This run uses the ASAP7 PDK with modified .lib files. The gates' delay, capacitance and power values were changed, so the results differ from those of the original ASAP7. The other PDK files (.lef, .gds, wire RC) are unchanged.

[src/rtl/serial_subtractor.sv]
// Bit-serial subtractor: diff = a - b - bin, computed LSB first with one
// full-subtractor cell and a borrow flop, behind a start/busy/done handshake.
module serial_subtractor #(
    parameter int WIDTH = 8
) (
    input  logic             clk,
    input  logic             rst,
    input  logic             start,
    input  logic [WIDTH-1:0] a,
    input  logic [WIDTH-1:0] b,
    input  logic             bin,
    output logic             busy,
    output logic             done,
    output logic [WIDTH-1:0] diff,
    output logic             bout
);

    localparam int CNT_W = $clog2(WIDTH + 1);

    typedef enum logic [1:0] {
        IDLE = 2'd0,
        RUN  = 2'd1,
        DONE = 2'd2
    } state_t;

    state_t             state;
    state_t             state_next;
    logic [WIDTH-1:0]   a_sr;
    logic [WIDTH-1:0]   b_sr;
    logic [WIDTH-1:0]   res_sr;
    logic [WIDTH-1:0]   res_next;
    logic [CNT_W-1:0]   count;
    logic               borrow;
    logic               borrow_next;
    logic               d_bit;
    logic               accept;
    logic               last_step;

    assign last_step = (state == RUN) && (count == CNT_W'(WIDTH - 1));

    // State register
    always_ff @(posedge clk) begin
        if (rst) begin
            state <= IDLE;
        end else begin
            state <= state_next;
        end
    end

    // Next-state logic; a start seen in DONE is accepted without an IDLE gap
    always_comb begin
        state_next = state;
        accept     = 1'b0;
        case (state)
            IDLE: begin
                if (start) begin
                    accept     = 1'b1;
                    state_next = RUN;
                end
            end
            RUN: begin
                if (last_step) begin
                    state_next = DONE;
                end
            end
            DONE: begin
                if (start) begin
                    accept     = 1'b1;
                    state_next = RUN;
                end else begin
                    state_next = IDLE;
                end
            end
            default: state_next = IDLE;
        endcase
    end

    // Full-subtractor cell on the current LSBs; the new bit enters the result MSB
    always_comb begin
        d_bit       = a_sr[0] ^ b_sr[0] ^ borrow;
        borrow_next = (~a_sr[0] & b_sr[0]) | (~(a_sr[0] ^ b_sr[0]) & borrow);
        res_next    = res_sr >> 1;
        res_next[WIDTH-1] = d_bit;
    end

    // Operand shift registers, borrow flop, partial result and bit counter
    always_ff @(posedge clk) begin
        if (rst) begin
            a_sr   <= '0;
            b_sr   <= '0;
            res_sr <= '0;
            borrow <= 1'b0;
            count  <= '0;
        end else if (accept) begin
            a_sr   <= a;
            b_sr   <= b;
            res_sr <= '0;
            borrow <= bin;
            count  <= '0;
        end else if (state == RUN) begin
            a_sr   <= a_sr >> 1;
            b_sr   <= b_sr >> 1;
            res_sr <= res_next;
            borrow <= borrow_next;
            count  <= count + CNT_W'(1);
        end
    end

    // Visible results change only on the final step, never mid-operation
    always_ff @(posedge clk) begin
        if (rst) begin
            diff <= '0;
            bout <= 1'b0;
        end else if (last_step) begin
            diff <= res_next;
            bout <= borrow_next;
        end
    end

    assign busy = (state == RUN);
    assign done = (state == DONE);

endmodule

[config.mk]
export PLATFORM = asap7
export DESIGN_NAME = serial_subtractor
export DESIGN_NICKNAME = d
export VERILOG_FILES = /design/src/rtl/serial_subtractor.sv
export SDC_FILE = /design/constraint.sdc
export NUM_CORES = 1
export LEC_CHECK = 0
export BUFFER_PORTS_ARGS = -buffer_cell BUFx2_ASAP7_75t_R
export CAP_MARGIN = 20
export CORE_MARGIN = 0.75
export CORE_UTILIZATION = 40
export CORNER = WC
export CTS_CLUSTER_SIZE = 20
export DETAILED_ROUTE_END_ITERATION = 16
export GPL_ROUTABILITY_DRIVEN = 0
export PLACE_DENSITY = 0.62
export SYNTH_ARGS = -nofsm -noshare
export SYNTH_HDL_FRONTEND = slang
export SYNTH_SLANG_ARGS = --single-unit
export WC_NLDM_LIB_FILES = /design/modified/asap7sc7p5t_AO_RVT_SS_nldm_211120.lib /design/modified/asap7sc7p5t_INVBUF_RVT_SS_nldm_220122.lib /design/modified/asap7sc7p5t_OA_RVT_SS_nldm_211120.lib /design/modified/asap7sc7p5t_SIMPLE_RVT_SS_nldm_211120.lib /design/modified/asap7sc7p5t_SEQ_RVT_SS_nldm_220123.lib
[constraint.sdc]
# times in ps, capacitances in fF
create_clock -name clk -period 472 [get_ports clk]
set_input_delay 23.6 -clock clk [delete_from_list [all_inputs] [get_ports clk]]
set_output_delay 23.6 -clock clk [all_outputs]
set_load 0.5 [all_outputs]
[asap7_excerpts/config.mk]
# From asap7/config.mk (excerpt)
# The design's config.mk overrides what is set with ?=.
export DONT_USE_CELLS          = *x1p*_ASAP7* *xp*_ASAP7*
export DONT_USE_CELLS          += SDF* ICG*
export IO_PLACER_H             ?= M4
export IO_PLACER_V             ?= M5
export MIN_ROUTING_LAYER       ?= M2
export MIN_CLK_ROUTING_LAYER   ?= M4
export MAX_ROUTING_LAYER       ?= M7
[asap7_excerpts/tech.lef]
# From asap7/lef/asap7_tech_1x_201209.lef (excerpt)
LAYER M2
  TYPE ROUTING ;
  DIRECTION HORIZONTAL ;
  WIDTH 0.018 ;
  PITCH 0.045 0.036 ;
END M2
LAYER M3
  TYPE ROUTING ;
  DIRECTION VERTICAL ;
  PITCH 0.036 ;
  WIDTH 0.018 ;
END M3
LAYER M4
  TYPE ROUTING ;
  DIRECTION HORIZONTAL ;
  PITCH 0.048 ;
  WIDTH 0.024 ;
END M4
LAYER M5
  TYPE ROUTING ;
  DIRECTION VERTICAL ;
  PITCH 0.048 ;
  WIDTH 0.024 ;
END M5
LAYER M6
  TYPE ROUTING ;
  DIRECTION HORIZONTAL ;
  PITCH 0.064 ;
  WIDTH 0.032 ;
END M6
LAYER M7
  TYPE ROUTING ;
  DIRECTION VERTICAL ;
  PITCH 0.064 ;
  WIDTH 0.032 ;
  TYPE ROUTING ;
  DIRECTION VERTICAL ;
END M7
# From asap7/lef/asap7sc7p5t_28_R_1x_220121a.lef (excerpt)
SITE asap7sc7p5t
  CLASS CORE ;
  SIZE 0.054 BY 0.270 ;
END asap7sc7p5t
[asap7_excerpts/setRC.tcl]
# From asap7/setRC.tcl (excerpt)
# kohm/um and fF/um, for estimates until the routed wires are extracted.
set_layer_rc -layer M2 -resistance 4.62311E-02 -capacitance 1.84542E-01
set_layer_rc -layer M3 -resistance 3.63251E-02 -capacitance 1.53955E-01
set_layer_rc -layer M4 -resistance 2.03083E-02 -capacitance 1.89434E-01
set_layer_rc -layer M5 -resistance 1.93005E-02 -capacitance 1.71593E-01
set_layer_rc -layer M6 -resistance 1.18619E-02 -capacitance 1.76146E-01
set_layer_rc -layer M7 -resistance 1.25311E-02 -capacitance 1.47030E-01
set_wire_rc -signal -resistance 3.23151E-02 -capacitance 1.73323E-01
set_wire_rc -clock -resistance 5.13971E-02 -capacitance 1.44549E-01
[asap7_excerpts/modified/cells.lib]
/* Modified .lib (not the original ASAP7 values) */
/* An excerpt, not the whole library; the values are the modified ones that the flow read. It holds,
   for a selection of cell families, the type with the most total area after synthesis of the first
   run. It also covers part of the worst setup path after synthesis of the first run. Delay tables
   are given for some arcs of that path, cut to the rows and columns near its slews and loads. Of an
   arc's conditions, only those that set its delay on the path are kept. The other tables are
   samples, cut to their first index points. Units and nominal conditions, the same in each file,
   are given once. Everything else is left out. */
/* /design/modified/asap7sc7p5t_AO_RVT_SS_nldm_211120.lib (modified) */
library (asap7sc7p5t_AO_RVT_SS_nldm_211120) {
  delay_model : table_lookup;
  capacitive_load_unit (1,ff);
  leakage_power_unit : "1pW";
  time_unit : "1ps";
  voltage_unit : "1V";
  input_threshold_pct_fall : 50;
  input_threshold_pct_rise : 50;
  nom_voltage : 0.63;
  output_threshold_pct_fall : 50;
  output_threshold_pct_rise : 50;
  slew_lower_threshold_pct_fall : 10;
  slew_lower_threshold_pct_rise : 10;
  slew_upper_threshold_pct_fall : 90;
  slew_upper_threshold_pct_rise : 90;
  lu_table_template (delay_template_7x7_x1) {
    variable_1 : input_net_transition;
    variable_2 : total_output_net_capacitance;
  }
  power_lut_template (power_template_7x7_x1) {
    variable_1 : input_transition_time;
    variable_2 : total_output_net_capacitance;
  }
  cell (AOI211x1_ASAP7_75t_R) {
    area : 0.17496;
    leakage_power () {
      value : 1193.67;
    }
    pin (Y) {
      direction : output;
      function : "(!A1 * !B * !C) + (!A2 * !B * !C)";
      timing () {
        related_pin : "A1";
        timing_sense : negative_unate;
        timing_type : combinational;
        cell_rise (delay_template_7x7_x1) {
          index_1 ("5, 10, 20");
          index_2 ("0.72, 1.44");
          values ( \
            "15.712, 21.1978", \
            "16.8255, 22.3158", \
            "18.5953, 24.1198" \
          );
        }
      }
      internal_power () {
        related_pin : "C";
        when : "(!A1 * !A2 * !B)";
        rise_power (power_template_7x7_x1) {
          index_1 ("5, 10");
          index_2 ("0.72, 1.44");
          values ( \
            "0.0960012, 0.0970294", \
            "0.0940021, 0.0951496" \
          );
        }
      }
    }
    pin (A1) {
      direction : input;
      capacitance : 0.844411;
      rise_capacitance : 0.841529;
      fall_capacitance : 0.844411;
    }
    pin (A2) {
      direction : input;
      capacitance : 0.935577;
      rise_capacitance : 0.925031;
      fall_capacitance : 0.935577;
    }
    pin (B) {
      direction : input;
      capacitance : 0.910329;
      rise_capacitance : 0.900634;
      fall_capacitance : 0.910329;
    }
    pin (C) {
      direction : input;
      capacitance : 1.00389;
      rise_capacitance : 1.00389;
      fall_capacitance : 1.00073;
    }
  }
}
/* /design/modified/asap7sc7p5t_INVBUF_RVT_SS_nldm_220122.lib (modified) */
library (asap7sc7p5t_INVBUF_RVT_SS_nldm_211120) {
  lu_table_template (delay_template_7x7_x1) {
    variable_1 : input_net_transition;
    variable_2 : total_output_net_capacitance;
  }
  power_lut_template (power_template_7x7_x1) {
    variable_1 : input_transition_time;
    variable_2 : total_output_net_capacitance;
  }
  cell (BUFx12f_ASAP7_75t_R) {
    area : 0.26244;
    pin (Y) {
      direction : output;
      function : "A";
      timing () {
        related_pin : "A";
        timing_sense : positive_unate;
        timing_type : combinational;
        cell_fall (delay_template_7x7_x1) {
          index_1 ("40, 80");
          index_2 ("5.76, 11.52");
          values ( \
            "29.4423, 32.362", \
            "37.6113, 40.6877" \
          );
        }
      }
    }
    pin (A) {
      direction : input;
      capacitance : 1.6536;
      rise_capacitance : 1.6536;
      fall_capacitance : 1.65286;
    }
  }
  cell (BUFx2_ASAP7_75t_R) {
    area : 0.0729;
    leakage_power () {
      value : 1320.13;
    }
    pin (Y) {
      direction : output;
      function : "A";
    }
    pin (A) {
      direction : input;
      capacitance : 0.38494;
      rise_capacitance : 0.38494;
      fall_capacitance : 0.384845;
    }
  }
  cell (INVx1_ASAP7_75t_R) {
    area : 0.04374;
    leakage_power () {
      value : 452.581;
    }
    pin (Y) {
      direction : output;
      function : "!A";
      timing () {
        related_pin : "A";
        timing_sense : negative_unate;
        timing_type : combinational;
        cell_rise (delay_template_7x7_x1) {
          index_1 ("5, 10, 20");
          index_2 ("0.72, 1.44, 2.88");
          values ( \
            "9.73731, 14.3308, 23.4011", \
            "11.4714, 16.0966, 25.1773", \
            "14.9058, 19.6282, 28.7293" \
          );
        }
      }
      internal_power () {
        related_pin : "A";
        rise_power (power_template_7x7_x1) {
          index_1 ("5, 10, 20");
          index_2 ("0.72, 1.44, 2.88");
          values ( \
            "0.0536919, 0.0545208, 0.05511", \
            "0.0521571, 0.0533385, 0.0540331", \
            "0.0503984, 0.0512152, 0.0520856" \
          );
        }
      }
    }
    pin (A) {
      direction : input;
      capacitance : 0.648218;
      rise_capacitance : 0.648218;
      fall_capacitance : 0.647485;
    }
  }
}
/* /design/modified/asap7sc7p5t_OA_RVT_SS_nldm_211120.lib (modified) */
library (asap7sc7p5t_OA_RVT_SS_nldm_211120) {
  lu_table_template (delay_template_7x7_x1) {
    variable_1 : input_net_transition;
    variable_2 : total_output_net_capacitance;
  }
  cell (OA211x2_ASAP7_75t_R) {
    area : 0.11664;
    leakage_power () {
      value : 1526.41;
    }
    pin (Y) {
      direction : output;
      function : "(A1 * B * C) + (A2 * B * C)";
      timing () {
        related_pin : "B";
        timing_sense : positive_unate;
        timing_type : combinational;
        when : "(A1 * A2 * C)";
        cell_fall (delay_template_7x7_x1) {
          index_1 ("20, 40, 80");
          index_2 ("1.44, 2.88, 5.76");
          values ( \
            "68.5101, 75.9151, 87.5378", \
            "76.8691, 84.2691, 95.948", \
            "94.9587, 102.163, 113.781" \
          );
        }
      }
    }
    pin (A1) {
      direction : input;
      capacitance : 0.511345;
      rise_capacitance : 0.508561;
      fall_capacitance : 0.511345;
    }
    pin (A2) {
      direction : input;
      capacitance : 0.543985;
      rise_capacitance : 0.543985;
      fall_capacitance : 0.543477;
    }
    pin (B) {
      direction : input;
      capacitance : 0.412384;
      rise_capacitance : 0.412384;
      fall_capacitance : 0.406727;
    }
    pin (C) {
      direction : input;
      capacitance : 0.423926;
      rise_capacitance : 0.423926;
      fall_capacitance : 0.416144;
    }
  }
}
/* /design/modified/asap7sc7p5t_SIMPLE_RVT_SS_nldm_211120.lib (modified) */
library (asap7sc7p5t_SIMPLE_RVT_SS_nldm_211120) {
  lu_table_template (delay_template_7x7_x1) {
    variable_1 : input_net_transition;
    variable_2 : total_output_net_capacitance;
  }
  cell (AND2x2_ASAP7_75t_R) {
    area : 0.08748;
    leakage_power () {
      value : 948.553;
    }
    pin (Y) {
      direction : output;
      function : "(A * B)";
      timing () {
        related_pin : "A";
        timing_sense : positive_unate;
        timing_type : combinational;
        cell_rise (delay_template_7x7_x1) {
          index_1 ("5, 10, 20");
          index_2 ("1.44, 2.88, 5.76");
          values ( \
            "25.7818, 30.9513, 40.0564", \
            "27.081, 32.2479, 41.3594", \
            "29.4677, 34.6186, 43.7272" \
          );
        }
      }
    }
    pin (A) {
      direction : input;
      capacitance : 0.393796;
      rise_capacitance : 0.393796;
      fall_capacitance : 0.384696;
    }
    pin (B) {
      direction : input;
      capacitance : 0.431541;
      rise_capacitance : 0.431101;
      fall_capacitance : 0.431541;
    }
  }
  cell (FAx1_ASAP7_75t_R) {
    area : 0.20412;
    leakage_power () {
      value : 1523.26;
    }
    pin (CON) {
      direction : output;
      function : "(!A * !B) + (!A * !CI) + (!B * !CI)";
      timing () {
        related_pin : "A";
        timing_sense : negative_unate;
        timing_type : combinational;
        cell_rise (delay_template_7x7_x1) {
          index_1 ("5, 10, 20");
          index_2 ("0.72, 1.44, 2.88");
          values ( \
            "20.3169, 26.8164, 39.7064", \
            "21.5037, 28.0231, 40.9439", \
            "23.5999, 30.1426, 43.0513" \
          );
        }
      }
    }
    pin (SN) {
      direction : output;
      function : "(A * B * !CI) + (A * !B * CI) + (!A * B * CI) + (!A * !B * !CI)";
    }
    pin (A) {
      direction : input;
      capacitance : 1.73186;
      rise_capacitance : 1.73186;
      fall_capacitance : 1.72846;
    }
    pin (B) {
      direction : input;
      capacitance : 1.89496;
      rise_capacitance : 1.89391;
      fall_capacitance : 1.89496;
    }
    pin (CI) {
      direction : input;
      capacitance : 1.43798;
      rise_capacitance : 1.43325;
      fall_capacitance : 1.43798;
    }
  }
  cell (NAND2x1_ASAP7_75t_R) {
    area : 0.08748;
    leakage_power () {
      value : 550.746;
    }
    pin (Y) {
      direction : output;
      function : "(!A) + (!B)";
      timing () {
        related_pin : "A";
        timing_sense : negative_unate;
        timing_type : combinational;
        cell_rise (delay_template_7x7_x1) {
          index_1 ("5, 10");
          index_2 ("0.72, 1.44");
          values ( \
            "15.851, 20.8772", \
            "17.5921, 22.6614" \
          );
        }
      }
    }
    pin (A) {
      direction : input;
      capacitance : 0.906401;
      rise_capacitance : 0.906401;
      fall_capacitance : 0.874572;
    }
    pin (B) {
      direction : input;
      capacitance : 0.905955;
      rise_capacitance : 0.905865;
      fall_capacitance : 0.905955;
    }
  }
  cell (NOR2x1_ASAP7_75t_R) {
    area : 0.08748;
    leakage_power () {
      value : 784.467;
    }
    pin (Y) {
      direction : output;
      function : "(!A * !B)";
      timing () {
        related_pin : "A";
        timing_sense : negative_unate;
        timing_type : combinational;
        cell_rise (delay_template_7x7_x1) {
          index_1 ("5, 10");
          index_2 ("0.72, 1.44, 2.88");
          values ( \
            "14.363, 19.1526, 28.6273", \
            "16.0441, 20.8692, 30.3828" \
          );
        }
      }
    }
    pin (A) {
      direction : input;
      capacitance : 1.09064;
      rise_capacitance : 1.05919;
      fall_capacitance : 1.09064;
    }
    pin (B) {
      direction : input;
      capacitance : 1.10856;
      rise_capacitance : 1.10856;
      fall_capacitance : 1.10656;
    }
  }
  cell (OR3x1_ASAP7_75t_R) {
    area : 0.08748;
    leakage_power () {
      value : 636.922;
    }
    pin (Y) {
      direction : output;
      function : "(A) + (B) + (C)";
      timing () {
        related_pin : "A";
        timing_sense : positive_unate;
        timing_type : combinational;
        cell_fall (delay_template_7x7_x1) {
          index_1 ("10, 20");
          index_2 ("1.44, 2.88");
          values ( \
            "48.8661, 58.3514", \
            "51.1893, 60.6606" \
          );
        }
      }
    }
    pin (A) {
      direction : input;
      capacitance : 0.455819;
      rise_capacitance : 0.455819;
      fall_capacitance : 0.455204;
    }
    pin (B) {
      direction : input;
      capacitance : 0.424049;
      rise_capacitance : 0.418576;
      fall_capacitance : 0.424049;
    }
    pin (C) {
      direction : input;
      capacitance : 0.424482;
      rise_capacitance : 0.417067;
      fall_capacitance : 0.424482;
    }
  }
  cell (OR5x1_ASAP7_75t_R) {
    area : 0.11664;
    pin (Y) {
      direction : output;
      function : "(A) + (B) + (C) + (D) + (E)";
      timing () {
        related_pin : "E";
        timing_sense : positive_unate;
        timing_type : combinational;
        cell_fall (delay_template_7x7_x1) {
          index_1 ("20, 40");
          index_2 ("0.72, 1.44");
          values ( \
            "77.3991, 84.8344", \
            "80.6365, 88.068" \
          );
        }
      }
    }
    pin (A) {
      direction : input;
      capacitance : 0.400938;
      rise_capacitance : 0.400938;
      fall_capacitance : 0.39921;
    }
    pin (B) {
      direction : input;
      capacitance : 0.360833;
      rise_capacitance : 0.355657;
      fall_capacitance : 0.360833;
    }
    pin (C) {
      direction : input;
      capacitance : 0.359551;
      rise_capacitance : 0.352813;
      fall_capacitance : 0.359551;
    }
    pin (D) {
      direction : input;
      capacitance : 0.360613;
      rise_capacitance : 0.352677;
      fall_capacitance : 0.360613;
    }
    pin (E) {
      direction : input;
      capacitance : 0.391486;
      rise_capacitance : 0.382729;
      fall_capacitance : 0.391486;
    }
  }
}
/* /design/modified/asap7sc7p5t_SEQ_RVT_SS_nldm_220123.lib (modified) */
library (asap7sc7p5t_SEQ_RVT_SS_nldm_220123) {
  lu_table_template (delay_template_7x7) {
    variable_1 : input_net_transition;
    variable_2 : total_output_net_capacitance;
  }
  power_lut_template (passive_power_template_7x1) {
    variable_1 : input_transition_time;
  }
  cell (DFFHQNx1_ASAP7_75t_R) {
    area : 0.2916;
    leakage_power () {
      value : 2266.73;
    }
    pin (QN) {
      direction : output;
      function : "IQN";
      timing () {
        related_pin : "CLK";
        timing_sense : non_unate;
        timing_type : rising_edge;
        cell_fall (delay_template_7x7) {
          index_1 ("5, 10");
          index_2 ("1.44, 2.88");
          values ( \
            "84.2041, 98.459", \
            "86.1755, 100.445" \
          );
        }
      }
    }
    pin (CLK) {
      direction : input;
      capacitance : 0.491302;
      rise_capacitance : 0.491224;
      fall_capacitance : 0.491302;
      internal_power () {
        when : "(!D * !QN)";
        fall_power (passive_power_template_7x1) {
          index_1 ("5, 10");
          values ( \
            "0.279807, 0.278503" \
          );
        }
      }
    }
    pin (D) {
      direction : input;
      capacitance : 0.577199;
      rise_capacitance : 0.577199;
      fall_capacitance : 0.570523;
    }
    ff (IQN,IQNN) {
      clocked_on : "CLK";
      next_state : "!D";
    }
  }
}
The following results are with the modified .lib, not the original.
======== Use of the excerpt's cells after synthesis of the first run ========
cells by type
  cell type         number  area of all instances (µm²)
  DFFHQNx1          39      11.372
  AOI211x1          14      2.449
  INVx1             31      1.356
  BUFx2             17      1.239
  AND2x2            11      0.962
  OR3x1             10      0.875
  OA211x2           7       0.816
  BUFx12f           1       0.262
  FAx1              1       0.204
  NAND2x1           2       0.175
  NOR2x1            2       0.175
  OR5x1             1       0.117
  other types (15)  58      6.998
  total             194     27.002

======== Worst setup path after synthesis of the first run, arc by arc ========
Ideal clock, no wire load.
start of the path
  path type ............................... flip-flop to flip-flop
  launch clock arrival .................... 0.0 ps
arcs
  cell type  pins     transitions  slew at the input (ps)  load capacitance (fF)  cell delay (ps)  arrival at the output (ps)
  DFFHQNx1   CLK->QN  rise->fall   0.0                     1.65                   84.3             84.3
  BUFx12f    A->Y     fall->fall   46.1                    5.68                   30.6             115.0
  OR3x1      A->Y     fall->fall   11.3                    2.34                   55.1             170.1
  OR5x1      E->Y     fall->fall   37.4                    0.41                   77.0             247.1
  OA211x2    B->Y     fall->fall   23.7                    0.57                   65.6             312.6
at the end point
  arrival ................................. 312.6 ps
  data required time ...................... 460.2 ps
  slack ................................... 147.5 ps

The following results are with the modified .lib, not the original.
==> results of run 1 <==
-- flip-flops by register name, summed over array words and instances (netlist names) --
| register | cells |
|---|---|
| count | 4 |
| bout | 1 |
| b_sr | 8 |
| a_sr | 8 |
| diff | 8 |
| state | 2 |
| res_sr | 7 |
| borrow | 1 |
-- worst max-delay path by stage --
stage                          startpoint                   end  slack (ps)  depth (start not counted)
floorplan           count[0]$_SDFFE_PP0P_  diff[0]$_SDFFE_PP0P_         148                          4
global placement    count[0]$_SDFFE_PP0P_     bout$_SDFFE_PP0P_         107                          3
detailed placement  count[0]$_SDFFE_PP0P_  diff[1]$_SDFFE_PP0P_         101                          3
CTS                 state[0]$_SDFFE_PP0P_                  busy          76                          4
global route        state[0]$_SDFFE_PP0P_                  busy          59                          4
finish              state[0]$_SDFFE_PP0P_                  busy          79                          4
-- cell families (layout without fill, tap and decap cells) --
| logic type | after synthesis | in the layout | synth area share (%) |
|---|---|---|---|
| buf+inv | 52 | 95 | 11.2 |
| flops | 39 | 39 | 42.1 |
| compound gates | 61 | 61 | 31.9 |
| simple gates | 41 | 41 | 14.0 |
| fa+ha+maj | 1 | 1 | 0.756 |
-- stage by stage --
step                      cell area (um2)  hold WS, ps
after floorplan                      27.0         34.0
after global placement               29.9         60.3
after detailed placement             29.9         60.0
after CTS                            32.2        0.291
after global routing                 32.2         2.99
final                                32.2         2.39
-- report_power, final --
part           switching [mW]  total [mW]  internal, mW
clock                  0.0270      0.0422        0.0152
combinational          0.0138      0.0224       0.00842
sequential            0.00256      0.0538        0.0511
total                  0.0434       0.118        0.0748
-- critical path, delay by kind of cell, from the launching register on --
| kind | cells | cell delay, ps |
|---|---|---|
| buffers and inverters | 3 | 122 |
| flip-flops | 1 | 106 |
| AND/OR/NAND/NOR | 1 | 78 |
-- final cells by class --
type,count,area [um2],share of cell area [%]
Tap cell,60,1.75,5.43
Multi-Input combinational cell,103,12.6,39.1
Timing Repair Buffer,53,4.08,12.7
Sequential cell,39,11.4,35.3
Clock inverter,1,0.0729,0.226
Inverter,34,1.53,4.75
Clock buffer,7,0.831,2.58
-- cells in the final DEF (no fill, tap or decap), types with 2 or more instances in the layout --
| cell | n |
|---|---|
| BUFx2 | 55 |
| DFFHQNx1 | 39 |
| INVx1 | 31 |
| AO32x1 | 14 |
| AOI211x1 | 14 |
| AND2x2 | 11 |
| AND3x1 | 11 |
| OR3x1 | 10 |
| OA211x2 | 7 |
| AO21x1 | 7 |
| AOI221x1 | 7 |
| OA21x2 | 5 |
| INVx2 | 3 |
| OAI21x1 | 3 |
| BUFx6f | 3 |
| NAND2x1 | 2 |
| NOR2x1 | 2 |
-- routing by layer --
metal / wire length [um] / share of wire (%) / GRT usage, % / up-vias
M2: 199 / 42 / 14.6 / 1040
M7: 0 / 0 / 0 / -
M6: 0 / 0 / 0 / 0
M3: 230 / 48 / 12.0 / 79
M5: 13 / 2.7 / 1.77 / 0
M1: - / - / - / 769
M4: 31 / 6.5 / 2.36 / 23
==> impl_summary.log, run 1 <==
[metrics] critical path endpoint category: output pin
[metrics] number of ports placed on the die boundary: 31
[metrics] flip-flop and latch count after synthesis: 39
[metrics] buffers from clock root to sink, at most: 2
[metrics] unique cell type count in the Yosys netlist: 27
[metrics] Placed Instances: 269
[metrics] net count after synthesis: 215
[metrics] portion of synthesized cell area occupied by the leading cell type: 42.1%
[metrics] clock skew: 7.09 ps
[metrics] critical path's most frequent cell: INVx2
[metrics] worst skew pair latency: 64 ps
[metrics] Setup TNS: 0 ps
[metrics] worst reg2reg endpoint: diff[5]$_SDFFE_PP0P_
[metrics] count of placed standard cells in the final layout, fillers left out: 297
[metrics] most frequent cells after synthesis: DFFHQNx1 (39), INVx1 (31), BUFx2 (17), AO32x1 (14), AOI211x1 (14)
[metrics] type of the worst setup path: flip-flop to output pin
[metrics] Yosys top cell by area: DFFHQNx1
[metrics] Clk Tree Root Cell: BUFx2
[metrics] number of fill cells in the layout: 346
[metrics] routed vias: 1,911
[metrics] Ant. Diodes: 0
[metrics] maximum number of pins on one net before global-route repair: 25
[metrics] layout-stage area growth over the synthesis result: 19.4%
[metrics] result of the run: completed
[metrics] top fanout value on the critical path: 24
[metrics] Arrival @ worst endpoint: 370 ps
[metrics] worst-case register-to-register setup slack: 96 ps
[metrics] RSZ-0062 raised after global routing: no
[metrics] total of max-cap violations: 0
[metrics] final period utilization: 83.3%
[metrics] number of cells traversed by the worst register-to-register path: 3
[metrics] Async S/R FF share, synth: 0%
[metrics] die footprint: 94.4 um2
[metrics] number of nets in the layout: 257
[metrics] Core Area: 66.5 um2
[metrics] most frequently used flop master after synthesis: DFFHQNx1
[metrics] number of global-route vias before repair: 1,828
[metrics] die boundary width: 9.72 um
[metrics] total routing resource utilization after global routing: 6.30%
[metrics] minimum setup slack after placement: 101 ps
[metrics] largest vdd supply drop: 1540 uV
[metrics] total of buffers placed on input and output ports: 30
[metrics] clock tree from TritonCTS: done
[metrics] clock-pin transition on the worst setup and hold timing paths: 50 ps
[metrics] detailed-route vias per instance: 6.43
[metrics] sequential area share after synthesis: 42.1%
[metrics] fraction of layout cells with a size suffix above 1: 38.4%
[metrics] critical path, cell by cell: INVx2 -> NAND2x2 -> INVx2 -> BUFx2
[metrics] Leak Pwr: 245 nW
[metrics] crit path max-delay cell type: DFFHQNx1
[metrics] overall die height: 9.72 um
[metrics] combined area of all synthesized cells: 27.0 um2
[metrics] number of clock sinks: 39
[metrics] total setup violations reported at the end of the flow: 0
[metrics] wire per inst: 1.60 um
[metrics] worst stage delay on the critical path: 106 ps
[metrics] cell depth of the worst min-delay path: 4
[metrics] total half-perimeter wirelength after legalization and detailed placement: 309 um
[metrics] count of antenna-violating nets left after detailed routing: 0
[metrics] quantity of hold-fixing buffers added after cts: 20
[metrics] leading cell types by total area after synthesis: DFFHQNx1 (42%), AOI211x1 (9.1%), AO32x1 (6.0%)
[metrics] remaining global-route overflow: 0
[metrics] PostCTS Resize Cnt: 0
[metrics] number of detailed-route iterations in the first pass: 3
[metrics] row cnt: 30
[metrics] number of design rule violations left after detail routing: 0
[metrics] setup bufs post-CTS: 0
[metrics] measured slew at the worst slew-check pin: 139 ps
[metrics] Hold Vio Cnt, Final: 0
[metrics] Inserted Clock Buffers: 5
[metrics] Mapped Cells: 194
[metrics] fin. max-slew vios: 0
[metrics] CP Data Required Time: 448 ps
[metrics] H-Tree Level Count: 2
[metrics] Post-Synthesis Mean Instance Area: 0.139 um2
[metrics] Hold EP: borrow$_SDFFE_PP0P_
[metrics] startpoint of the lowest-slack register-to-register path: count[0]$_SDFFE_PP0P_
[metrics] core occupancy in the finished layout: 48.5%
[metrics] normalized max-slew margin: 56.5%
[metrics] starting density of the core: 40.6%
[metrics] PwrDens: 3670 mW/mm2
[metrics] PnR Total Power: 0.118 mW
[metrics] Min Clock Period, post-route: 393 ps
[metrics] critical path launch point type: flip-flop
[metrics] launch point of the worst hold path: bin
[metrics] worst min-delay path category: input pin to flip-flop
[metrics] FMAX: 2.54 GHz
[metrics] first-pass GRT wire length: 792 um
[metrics] most numerous cell in the Yosys netlist: DFFHQNx1
[metrics] warning count from the yosys run: 1
[metrics] aggregate routed wire length: 475 um
[metrics] setup slack after layout: 78.8 ps
[metrics] DRC marker count from the first detailed-route iteration: 42
Power figures use the tool's default switching activity.
==> run 2, diff against run 1 <==
ABC_AREA = 1   (was unset)
PLACE_DENSITY = 0.64   (was 0.62)
clock period = 360 ps   (was 472 ps; I/O delays follow)
The following results are with the modified .lib, not the original.
==> impl_summary.log, run 2 <==
[metrics] result of the run: completed
[metrics] Ant. Diodes: 0
[metrics] H-Tree Level Count: 2
[metrics] detailed-route vias per instance: 5.65
[metrics] Yosys top cell by area: DFFHQNx1
[metrics] wire per inst: 1.33 um
[metrics] clock skew: 6.19 ps
[metrics] total of max-cap violations: 0
[metrics] number of detailed-route iterations in the first pass: 3
[metrics] Leak Pwr: 285 nW
[metrics] worst min-delay path category: input pin to flip-flop
[metrics] critical path endpoint category: output pin
[metrics] startpoint of the lowest-slack register-to-register path: state[0]$_SDFFE_PP0P_
[metrics] most frequently used flop master after synthesis: DFFHQNx1
[metrics] portion of synthesized cell area occupied by the leading cell type: 40.7%
[metrics] Setup TNS: 0 ps
[metrics] row cnt: 30
[metrics] Async S/R FF share, synth: 0%
[metrics] layout-stage area growth over the synthesis result: 23.9%
[metrics] measured slew at the worst slew-check pin: 168 ps
[metrics] buffers from clock root to sink, at most: 2
[metrics] clock tree from TritonCTS: done
[metrics] remaining global-route overflow: 0
[metrics] maximum number of pins on one net before global-route repair: 23
[metrics] normalized max-slew margin: 47.5%
[metrics] commonest cells after routing, fill and taps aside: BUFx2 (60), DFFHQNx1 (39), AO21x1 (33)
[metrics] most frequent cells after synthesis: DFFHQNx1 (39), AO21x1 (33), INVx1 (29), AOI21x1 (28), NAND2x1 (11)
[metrics] routed vias: 1,832
[metrics] launch point of the worst hold path: b[5]
[metrics] number of fill cells in the layout: 362
[metrics] number of design rule violations left after detail routing: 0
[metrics] aggregate routed wire length: 431 um
[metrics] top fanout value on the critical path: 22
[metrics] CP Launch Point: state[1]$_SDFFE_PP0P_
[metrics] Post-Synthesis Mean Instance Area: 0.137 um2
[metrics] flip-flop and latch count after synthesis: 39
[metrics] worst skew pair latency: 62 ps
[metrics] final period utilization: 95.0%
[metrics] fin. max-slew vios: 0
[metrics] total of buffers placed on input and output ports: 30
[metrics] most numerous cell in the Yosys netlist: DFFHQNx1
[metrics] Mapped Cells: 204
[metrics] total routing resource utilization after global routing: 5.84%
[metrics] CP Data Required Time: 342 ps
[metrics] number of ports placed on the die boundary: 31
[metrics] total half-perimeter wirelength after legalization and detailed placement: 309 um
[metrics] die boundary width: 9.86 um
[metrics] critical path launch point type: flip-flop
[metrics] Placed Instances: 289
[metrics] leading cell types by total area after synthesis: DFFHQNx1 (41%), AOI21x1 (12%), AO21x1 (10%)
[metrics] number of clock sinks: 39
[metrics] number of nets in the layout: 284
[metrics] count of antenna-violating nets left after detailed routing: 0
[metrics] fraction of layout cells with a size suffix above 1: 29.9%
[metrics] die footprint: 97.2 um2
[metrics] starting density of the core: 41.5%
[metrics] largest vdd supply drop: 1340 uV
[metrics] first-pass GRT wire length: 763 um
[metrics] Inserted Clock Buffers: 5
[metrics] sequential area share after synthesis: 40.7%
[metrics] Arrival @ worst endpoint: 324 ps
[metrics] clock-pin transition on the worst setup and hold timing paths: 49 ps
[metrics] Core Area: 67.4 um2
[metrics] Worst Hold Slack: 3.18 ps
[metrics] net count after synthesis: 225
[metrics] type of the worst setup path: flip-flop to output pin
[metrics] count of placed standard cells in the final layout, fillers left out: 324
[metrics] total setup violations reported at the end of the flow: 0
[metrics] PostCTS Resize Cnt: 0
[metrics] Min Clock Period, post-route: 342 ps
[metrics] overall die height: 9.86 um
[metrics] Clk Tree Root Cell: BUFx2
[metrics] most frequent standard cell in the layout excluding fill and tap cells: BUFx2
[metrics] unique cell type count in the Yosys netlist: 22
[metrics] FMAX: 2.92 GHz
[metrics] Hold Vio Cnt, Final: 0
[metrics] DRC marker count from the first detailed-route iteration: 53
[metrics] PwrDens: 4500 mW/mm2
[metrics] warning count from the yosys run: 1
[metrics] combined area of all synthesized cells: 28.0 um2
[metrics] number of global-route vias before repair: 1,878
[metrics] Largest regs: a_sr (8), b_sr (8), diff (8)
==> run 2: area by class of cell <==
class / count / area (um2) / area share [%]
Clock buffer: 8 / 0.802 / 2.31
Sequential cell: 39 / 11.4 / 32.8
Multi-Input combinational cell: 120 / 13.6 / 39.2
Timing Repair Buffer: 67 / 5.76 / 16.6
Tap cell: 60 / 1.75 / 5.05
Inverter: 30 / 1.39 / 4.00
==> run 2: report_power, final <==
group	internal, mW	leakage, nW	switching (mW)	total [mW]
Combinational	0.0111	202	0.0230	0.0343
Sequential	0.0666	74.0	0.00388	0.0705
Clock	0.0176	9.24	0.0334	0.0510
Total	0.0952	285	0.0602	0.156
==> run 2: through the flow <==
| stage | util [%] | power, mW | worst slack (ps) | area [um2] |
|---|---|---|---|---|
| after floorplan | - | 0.0989 | 23.4 | 28.0 |
| after CTS | 51.2 | 0.157 | 2.74 | 34.5 |
| after global routing | 51.4 | 0.162 | -0.0824 | 34.6 |
| after global placement | 47.1 | 0.104 | 36.1 | 31.7 |
| final | 51.4 | 0.156 | 18.0 | 34.6 |
| after detailed placement | 47.1 | 0.105 | 32.2 | 31.7 |
==> run 2: worst paths after layout <==
path / to / cells after the start / slack (ps)
min reg2reg: res_sr[1]$_SDFFE_PP0P_ / 1 / 80
max: busy / 5 / 18
min: b_sr[5]$_SDFFE_PP0P_ / 4 / 3
max reg2reg: b_sr[6]$_SDFFE_PP0P_ / 6 / 34
==> run 2: critical path: stages, from the launching register on <==
cell	delay (ps)
DFFHQNx1	101
INVx1	30
NOR2x1	31
BUFx6f	40
BUFx6f	32
BUFx2	24
==> run 2: layer usage <==
metal  GRT usage (%)  up-vias  wire, um
M7                 0        -         0
M6                 0        0         0
M5              2.13        0        16
M4              2.04       24        30
M3              10.9       62       198
M2              13.4      947       185
M1                 -      799         -
==> run 2: repair_timing <==
action                                  4_1_cts  5_1_grt
hold buffers                                 25        0
setup buffers                                 1        1
endpoints found under the setup margin        1        1
endpoints found under the hold margin        27        0
==> run 2: logic make-up (layout without fill, tap and decap cells) <==
kind of cell / count (synthesis) / in the layout / share of synthesized area, %
AOI/OAI and AO/OA: 79 / 79 / 32.2
adders and majority gates: 1 / 1 / 0.730
DFF: 39 / 39 / 40.7
buffers and inverters: 45 / 105 / 10.8
and+or+nand+nor: 40 / 40 / 15.6
